===== src/rtl/nv_nvdla_sync_fifo_param.sv =====
// Parametrised single-clock flop-array FIFO with valid/ready handshake,
// runtime write limit, synchronous flush, occupancy and almost-full outputs.
module nv_nvdla_sync_fifo_param #(
  parameter  int unsigned DW        = 6,
  parameter  int unsigned DEPTH     = 128,
  parameter  int unsigned AF_MARGIN = 4,
  localparam int unsigned AW        = (DEPTH > 1) ? $clog2(DEPTH) : 1,
  localparam int unsigned CW        = $clog2(DEPTH + 1)
) (
  input  logic          clk,
  input  logic          reset,
  input  logic          wr_req,
  output logic          wr_ready,
  input  logic [DW-1:0] wr_data,
  output logic          rd_req,
  input  logic          rd_ready,
  output logic [DW-1:0] rd_data,
  input  logic          flush,
  input  logic [CW-1:0] wr_limit,
  output logic [CW-1:0] wr_count,
  output logic          almost_full
);

  localparam logic [CW-1:0] DEPTH_C  = CW'(DEPTH);
  localparam logic [CW-1:0] AF_LEVEL = CW'(DEPTH - AF_MARGIN);
  localparam logic [AW-1:0] LAST_PTR = AW'(DEPTH - 1);

  logic [DW-1:0] mem [DEPTH];
  logic [AW-1:0] wr_ptr;
  logic [AW-1:0] rd_ptr;
  logic [CW-1:0] count;
  logic [CW-1:0] lim;
  logic          push;
  logic          pop;

  // Zero or out-of-range limits fall back to the full depth.
  always_comb begin
    lim = DEPTH_C;
    if (wr_limit != '0 && wr_limit <= DEPTH_C) begin
      lim = wr_limit;
    end
  end

  // Handshake derived from registered occupancy only; rd_ready never feeds wr_ready.
  always_comb begin
    wr_ready    = !flush && (count < lim);
    rd_req      = (count != '0);
    rd_data     = rd_req ? mem[rd_ptr] : '0;
    wr_count    = count;
    almost_full = (count >= AF_LEVEL);
    push        = wr_req && wr_ready;
    pop         = rd_req && rd_ready && !flush;
  end

  // Pointer and occupancy state; flush wins over any concurrent pop.
  always_ff @(posedge clk or posedge reset) begin
    if (reset) begin
      wr_ptr <= '0;
      rd_ptr <= '0;
      count  <= '0;
    end else if (flush) begin
      wr_ptr <= '0;
      rd_ptr <= '0;
      count  <= '0;
    end else begin
      if (push) begin
        wr_ptr <= (wr_ptr == LAST_PTR) ? '0 : wr_ptr + AW'(1);
      end
      if (pop) begin
        rd_ptr <= (rd_ptr == LAST_PTR) ? '0 : rd_ptr + AW'(1);
      end
      if (push && !pop) begin
        count <= count + CW'(1);
      end else if (pop && !push) begin
        count <= count - CW'(1);
      end
    end
  end

  // Storage is intentionally left unreset.
  always_ff @(posedge clk) begin
    if (push) begin
      mem[wr_ptr] <= wr_data;
    end
  end

endmodule

===== config.mk =====
export PLATFORM = ihp-sg13g2
export DESIGN_NAME = nv_nvdla_sync_fifo_param
export DESIGN_NICKNAME = d
export VERILOG_FILES = /design/src/rtl/nv_nvdla_sync_fifo_param.sv
export SDC_FILE = /design/constraint.sdc
export NUM_CORES = 1
export LEC_CHECK = 0
export BUFFER_PORTS_ARGS = -buffer_cell sg13g2_buf_1
export CORE_ASPECT_RATIO = 1.2
export CORE_MARGIN = 30
export CORE_UTILIZATION = 28
export CTS_BUF_LIST = sg13g2_buf_2
export DETAILED_ROUTE_END_ITERATION = 6
export PLACE_DENSITY = 0.48
export SLEW_MARGIN = 10
export SYNTH_ARGS = -nofsm -noshare
export SYNTH_HDL_FRONTEND = slang
export SYNTH_SLANG_ARGS = --single-unit

===== constraint.sdc =====
create_clock -name clk -period 2.05 [get_ports clk]
set_input_delay 0.41 -clock clk [delete_from_list [all_inputs] [get_ports clk]]
set_output_delay 0.41 -clock clk [all_outputs]
set_load 0.005 [all_outputs]

# Word-level counts from Yosys, hierarchy flattened
# Memories as Yosys holds them, arrays and structs flattened.
# Index checks and enable logic that the tools add are counted.
totals:
  regBits: 22
  mem_bits_rw: 768
  inputBits: 19
  out_inout_bits: 17
  elab_cells: 41
  mem_count: 1
memory_table:
  columns: ["name", "words", "width", "read_ports", "rd_ports_with_merged_regs", "wr", "line_no", "rtl"]
  rows:
  - ["mem", 128, 6, 1, 0, 1, "28", "logic [DW-1:0] mem [DEPTH];"]
classes:
  add_sub_neg: 4
  n_lt_le_gt_ge: 3
  n_eq_ne: 2
  muxes: 13
  reduce_logical: 15
op_table:
  columns: ["cell", "n"]
  rows:
  - ["two-way mux 7 bit", 6]
  - ["two-way mux 8 bit", 4]
  - ["nonzero test 8 bit", 2]
  - ["adder 7 x 1 -> 7 bit, second input constant", 2]
  - ["== test 7 bit, second input constant", 2]
  - ["adder 8 x 1 -> 8 bit, second input constant", 1]
  - ["greater-or-equal comparator 8 x 7 -> 1 bit, second input constant", 1]
  - ["less-or-equal comparator 8 bit, second input constant", 1]
  - ["less-than comparator 8 bit", 1]
  - ["subtractor 8 x 1 -> 8 bit, second input constant", 1]
  - ["logical AND 1 bit", 7]
  - ["two-way mux 6 bit", 1]
  - ["nonzero test 2 bit", 2]
  - ["logical NOT 1 bit", 3]
  - ["nonzero test 3 bit", 1]
  - ["two-way mux 1 bit", 2]

# Logic depth before layout (Yosys ltp)
# Gate-level depths: netlist (run 1).
logic_depth:
  ltp_word: 11
  depth_mapped: 12

# Worst setup path after synthesis (run 1)
# OpenSTA, ideal clock, no wires.
synth_timing:
  path_type: "register -> output"
  start: "register rd_ptr[2]"
  end: "output port rd_data[0]"
  arrival_ns: 1.484
  slack_ns: 0.156
  stages_incl_launch_ff: 9
  n_path_buf: 3
  cell_sequence: "dfrbpq_1 > buf_4 > buf_4 > buf_1 > mux4_1 > mux4_1 > a22oi_1 > nand3_1 > and3_1"
synth_via:
  elab_chain_cells: 2
synth_lines:
  columns: ["item", "line_no", "rtl"]
  rows:
  - ["start, declared", "30", "logic [AW-1:0] rd_ptr;"]
  - ["start signal, assigned", "70", "rd_ptr <= (rd_ptr == LAST_PTR) ? '0 : rd_ptr + AW'(1);"]
  - ["memory read (128 x 6 bit)", null, null]
  - ["two-way mux 6 bit", "48", "rd_data = rd_req ? mem[rd_ptr] : '0;"]
  - ["end, declared", "17", "output logic [DW-1:0] rd_data,"]
# Every way passes these cells.

# Final worst setup path (run 1)
layout_timing:
  start: "register rd_ptr[2]"
  end: "output port rd_data[1]"
# The elaborated chain is that of the path after synthesis.

==> impl_metrics.py, run 1 <==
metrics = {
    "die": {
        "die_y_um": 606,
        "tapCellCount": 0,
        "die_w_um": 515,
        "initial_core_util": 0.281,
        "core_area_um2": 247000,
        "io_pins": 36,
        "row_count": 144,
        "die_area_um2": 312000,
    },
    "layout": {
        "antenna_cells": 0,
        "multi_input_area_um2": 27300,
        "area_growth_pct": 20.3,
        "drive_gt1_frac": 0.172,
        "fin_nets": 3926,
        "regArea_um2": 38700,
        "finalNonFillerCells": 4023,
        "layout_commonest_cell": "mux2_1",
        "fillers": 15476,
        "design_area_um2": 83600,
        "final_cell_mix": "mux2_1, dfrbpq_1, tiehi",
    },
    "global_routing": {
        "grt_antenna_before_repair": 2,
        "track_usage": 0.0637,
        "grt_pass1_vias": 25869,
        "grt_pass1_wl_mm": 221,
        "grt_overflow": 0,
        "grt_max_degree": 17,
    },
    "timing": {
        "min_period_ns": 2.95,
        "worst_slew_pin_slew_ns": 0.522,
        "finalCritPeriodShare": 1.44,
        "drv_fanout": 1,
        "max_freq_ghz": 0.339,
        "hold_ws_ns": 0.202,
        "maxSlewHeadroom": 0.792,
        "fin_ws_ns": -0.898,
        "rsz0062_at_grt": "yes",
        "finalSetupViolCount": 10,
        "fin_worst_skew_ns": 0.0386,
        "slew_viol_final": 0,
        "timing_hold_violations_final": 0,
    },
    "job": {
        "cap_violations": 0,
    },
    "clock_network": {
        "clkSinkCount": 790,
        "cts.path.max_buffers": 4,
        "clkLatencyLatePin_ns": 0.79,
        "cts_buffers": 236,
        "cts_root_buf": "buf_2",
        "htreeDepth": 5,
        "path_clk_slew_ns": 0.05,
        "cts_tree": "done",
    },
    "critical_path": {
        "path_delay_family": "buffers and inverters",
        "path_cells": "buf_16 > buf_1 > buf_16 > mux4_1 > o21ai_1 > a21oi_1 > buf_2 > mux4_1 > nand3_1 > nand2_2 > buf_2",
        "worstSetupEndpointType": "output pin",
        "worst-setup-path-type": "reg2out",
        "path_buf_inv": 5,
        "crit_required_ns": 1.64,
        "critPathArrivalTime_ns": 2.54,
        "cp_slowest_cell": "mux4_1",
        "slowest_delay_ns": 0.26,
        "crit_fanout": 8,
        "start_kind": "register",
    },
    "pwr": {
        "powerDensity_nw_per_um2": 393,
        "vdd_ir_drop_max_mv": 7.42,
        "power_leakage_nw": 10700,
        "finalPower_mw": 32.9,
    },
    "detailed_routing": {
        "drc": 0,
        "drt-initial-drc-count": 877,
        "avgRoutedWirePerCell_um": 38.5,
        "drt-total-wl_mm": 155,
        "dr.pass1.iters": 5,
        "viasPerCell": 5.78,
        "vias": 23236,
        "ant_nets": 0,
    },
    "place": {
        "hpwlAfterDp_mm": 116,
        "dpl_worst_slack_ns": -0.275,
        "gp_congestion": 0.478,
        "placedInstanceArea_um2": 79500,
        "port_buffers": 35,
        "dpl.cell_count": 3628,
    },
    "yosys": {
        "synth-seq-cells": 790,
        "synth_area_um2": 69400,
        "synth-warning-count": 1,
        "yosysSeqAreaShare": 0.557,
        "yosys_most_used_dff": "dfrbpq_1",
        "syn_area_per_cell_um2": 26.6,
        "synth_cells": 2615,
        "ys_types": 38,
    },
    "worst_hold_path": {
        "hold_class": "in2reg",
    },
    "status": {
        "violations": "fanout limit, setup timing",
        "status": "complete, but fails checks",
    },
}
cells in the mapped netlist, types with 8 or more instances:
cell type / instances / area (um2)
mux4_1: 224 / 8530
xnor2_1: 9 / 131
buf_4: 47 / 682
nor3_2: 16 / 261
nand4_1: 10 / 109
or2_1: 8 / 72.6
nand2_1: 85 / 617
a21oi_1: 23 / 209
nand3_1: 49 / 445
nor2b_1: 22 / 200
buf_8: 25 / 590
inv_1: 15 / 81.6
nor2_2: 11 / 120
nor3_1: 17 / 154
o21ai_1: 17 / 154
dfrbpq_1: 790 / 38700
nand2b_1: 19 / 172
a22oi_1: 12 / 130
buf_2: 116 / 1050
nor2_1: 85 / 617
buf_1: 160 / 1160
mux2_1: 799 / 14500
and2_1: 11 / 99.8
metrics by stage:
| stage | setup TNS [ns] | utilization |
|---|---|---|
| finish | -5.40 | 0.338 |
| global route | -30.15 | 0.338 |
| CTS | -53.06 | 0.336 |
| detailed placement | -50.30 | 0.322 |
| global placement | -54.35 | 0.322 |
| floorplan | 0 | - |
where the power goes:
group	switching (mW)	internal, mW	total (mW)
sequential	0.111	21.0	21.2
combinational	1.98	3.08	5.07
clock	4.14	2.49	6.64
worst min-delay path: stages:
cell and delay [ns]:
buf_1 0.05, nor2b_1 0.08, nand2_1 0.04, buf_4 0.09, buf_1 0.09, nor3_1 0.06
xnor2_1 0.08, nor2_1 0.03
state kept, by name, indices dropped and copies added, names as in the netlist:
name and flops:
mem 768, wr_count 8, wr_ptr 7, rd_ptr 7
kinds of logic after synthesis:
group	count (synthesis)	synth area share
simple gates	364	0.0475
buf+inv	364	0.0520
mux	1023	0.332
other cells	1	0.000105
xor+xnor	14	0.00293
compound gates	59	0.00854
flops	790	0.557
timing repair:
item,4_1_cts,5_1_grt
hold endpoints to repair,32,1
setup endpoints to repair,9,787
setup buffers,17,24
hold buffers,6,1
pin swaps,27,20
resized for setup,93,48
path summary, 6_finish.rpt:
| kind | from | endpoint | slack [ns] | cells after the start |
|---|---|---|---|---|
| worst max-delay path | rd_ptr[2] | rd_data[1] | -0.90 | 11 |
| worst min-delay path | wr_req | wr_ptr[3] | 0.20 | 8 |
| worst max register to register | wr_count[3] | mem[77][4] | -0.01 | 14 |
| worst min register to register | mem[21][3] | mem[21][3] | 0.32 | 1 |
| max in group asynchronous | reset | wr_ptr[3] | 1.39 | 4 |
| min in group asynchronous | reset | wr_count[5] | 0.41 | 3 |
area by class of cell:
cell class | instances | share of cell area
clock buffer | 241 | 0.0262
clock inverter | 113 | 0.00756
inverter | 15 | 0.00113
multi-input combinational | 1460 | 0.327
sequential | 790 | 0.463
tie | 768 | 0.0667
timing repair buffer | 636 | 0.108
metal layers:
layer | vias up | wire length [um] | global-route usage
Metal1 | 12202 | - | -
Metal2 | 10817 | 81500 | 0.152
Metal3 | 213 | 70300 | 0.106
Metal4 | 4 | 3080 | 0.000460
Metal5 | - | 21 | 0
Power figures use the tool's default switching activity.
==> run 2: changes to the inputs <==
--- a/config.mk
+++ b/config.mk
@@ -9,7 +9,6 @@
 export CORE_ASPECT_RATIO = 1.2
 export CORE_MARGIN = 30
 export CORE_UTILIZATION = 28
-export CTS_BUF_LIST = sg13g2_buf_2
 export DETAILED_ROUTE_END_ITERATION = 6
 export PLACE_DENSITY = 0.48
 export SLEW_MARGIN = 10
==> run 2 against run 1 <==
The flow still finishes with violations (fanout limit, setup timing); combinational power fell by 2%; worst hold slack improved by 0.11 ns; first-iteration DRC count fell by 12%; sequential cell count did not move; largest cell class unchanged.
==> impl_metrics.py, run 2 (synthesis gave the netlist of run 1 again) <==
metrics = {
    "place": {
        "gp_congestion": 0.478,
        "placedInstanceArea_um2": 79500,
        "port_buffers": 35,
        "hpwlAfterDp_mm": 116,
        "dpl.cell_count": 3628,
    },
    "layout": {
        "antenna_cells": 0,
        "final_cell_mix": "mux2_1, dfrbpq_1, tiehi",
        "fin_nets": 3785,
        "fin_util": 0.348,
        "largest_reg_flops": 768,
        "design_area_um2": 86100,
        "finalNonFillerCells": 3778,
        "layout_commonest_cell": "mux2_1",
        "regMostFlops": "mem",
        "area_growth_pct": 24.0,
        "drive_gt1_frac": 0.138,
    },
    "die": {
        "die_area_um2": 312000,
        "die_w_um": 515,
        "row_count": 144,
        "tapCellCount": 0,
        "io_pins": 36,
        "initial_core_util": 0.281,
        "core_area_um2": 247000,
        "die_y_um": 606,
    },
    "timing": {
        "min_period_ns": 2.51,
        "worst_slew_pin_slew_ns": 0.556,
        "rsz0062_at_grt": "yes",
        "fin_worst_skew_ns": 0.0200,
        "finalCritPeriodShare": 1.23,
        "maxSlewHeadroom": 0.778,
        "hold_ws_ns": 0.313,
        "timing_hold_violations_final": 0,
        "finalSetupViolCount": 6,
        "drv_fanout": 1,
        "fin_ws_ns": -0.463,
        "max_freq_ghz": 0.398,
        "slew_viol_final": 0,
    },
    "pwr": {
        "power_leakage_nw": 10700,
        "powerDensity_nw_per_um2": 468,
        "finalPower_mw": 40.3,
        "vdd_ir_drop_max_mv": 12.0,
    },
    "global_routing": {
        "grt_pass1_vias": 25102,
        "grt_max_degree": 17,
        "grt_pass1_wl_mm": 217,
        "grt_use_metal3": 0.104,
        "metal4_usage": 0,
        "use_metal2": 0.152,
        "busiest_layer": "Metal2",
        "grt_antenna_before_repair": 2,
        "grt_overflow": 0,
        "track_usage": 0.0628,
    },
    "detailed_routing": {
        "dr.pass1.iters": 4,
        "vias": 22701,
        "viasPerCell": 6.01,
        "drt-total-wl_mm": 153,
        "ant_nets": 0,
        "drc": 0,
        "avgRoutedWirePerCell_um": 40.5,
        "drt-initial-drc-count": 773,
    },
    "clock_network": {
        "cts.path.max_buffers": 3,
        "clkLatencyLatePin_ns": 0.38,
        "cts_tree": "done",
        "cts_root_buf": "buf_16",
        "cts-hold-fix-buffers": 0,
        "clkSinkCount": 790,
        "htreeDepth": 4,
        "cts_buffers": 116,
        "path_clk_slew_ns": 0.03,
    },
    "critical_path": {
        "path_delay_family": "multiplexers",
        "cp_slowest_cell": "mux4_1",
        "crit_required_ns": 1.64,
        "crit_fanout": 8,
        "worstSetupEndpointType": "output pin",
        "start_kind": "register",
        "path_cells": "buf_16 > buf_16 > mux4_1 > mux4_1 > a22oi_1 > nand4_1 > buf_4 > and3_1 > buf_2",
        "path_buf_inv": 4,
        "worst-setup-path-type": "reg2out",
        "slowest_delay_ns": 0.31,
        "critPathArrivalTime_ns": 2.10,
        "ff2ff_setup_slack_ns": 0.19,
    },
    "job": {
        "cap_violations": 0,
    },
    "status": {
        "violations": "fanout limit, setup timing",
        "status": "complete, but fails checks",
    },
    "worst_hold_path": {
        "hold_class": "reg2reg",
    },
}
-- run 2: changes by cell type in the layout (fill, tap and decap cells not counted), sizes merged --
cell,previous run,this run
buf,870,744
inv,128,16
dlygate4sd3,7,0
-- run 2: final cells by class --
cell class	count	area (um2)
clock buffer	129	5850
clock inverter	1	7.26
fill	15085	161000
inverter	15	83.5
multi-input combinational	1460	27200
sequential	790	38700
tie	768	5570
timing repair buffer	615	8680
-- run 2: worst paths after layout --
path / start / endpoint / cells after the start
worst max-delay path: rd_ptr[2] / rd_data[0] / 9
worst min-delay path: mem[9][0] / mem[9][0] / 1
worst max register to register: wr_count[3] / mem[80][4] / 12
worst min register to register: mem[9][0] / mem[9][0] / 1
max in group asynchronous: reset / wr_ptr[1] / 3
min in group asynchronous: reset / wr_count[6] / 2
-- run 2: repair_timing --
item,4_1_cts,5_1_grt
gates resized for setup,28,49
pin swaps,10,15
setup buffers,4,18
endpoints found under the setup margin,6,111
-- run 2: stage by stage --
stage / setup TNS [ns] / setup slack [ns]
after floorplan: 0 / 0.156
after global placement: -54.35 / -0.301
after detailed placement: -50.30 / -0.275
after CTS: -3.32 / -0.612
after global routing: -3.96 / -0.740
final: -2.48 / -0.463
-- run 2: worst reg2reg max path: stages (launching register included) --
cell and delay [ns]:
dfrbpq_1 0.24, nand2b_1 0.07, nand4_1 0.13, a221oi_1 0.16, buf_1 0.12, nor4_2 0.05
buf_2 0.10, or4_1 0.24, buf_8 0.12, buf_8 0.08, nor2_1 0.12, buf_8 0.14
mux2_1 0.16
-- run 2: power by group --
| part | internal [mW] | switching [mW] | total [mW] |
|---|---|---|---|
| registers | 21.2 | 0.120 | 21.3 |
| logic | 3.03 | 1.95 | 4.98 |
| clock network | 9.12 | 4.86 | 14.0 |
| total | 33.4 | 6.93 | 40.3 |
-- run 2: layer usage --
layer / up-vias / routed length, um / part of all wire
Metal2: 10630 / 82300 / 0.54
Metal5: - / 118 / 0.00077
Metal1: 11895 / - / -
Metal3: 172 / 69300 / 0.45
Metal4: 4 / 1110 / 0.0072
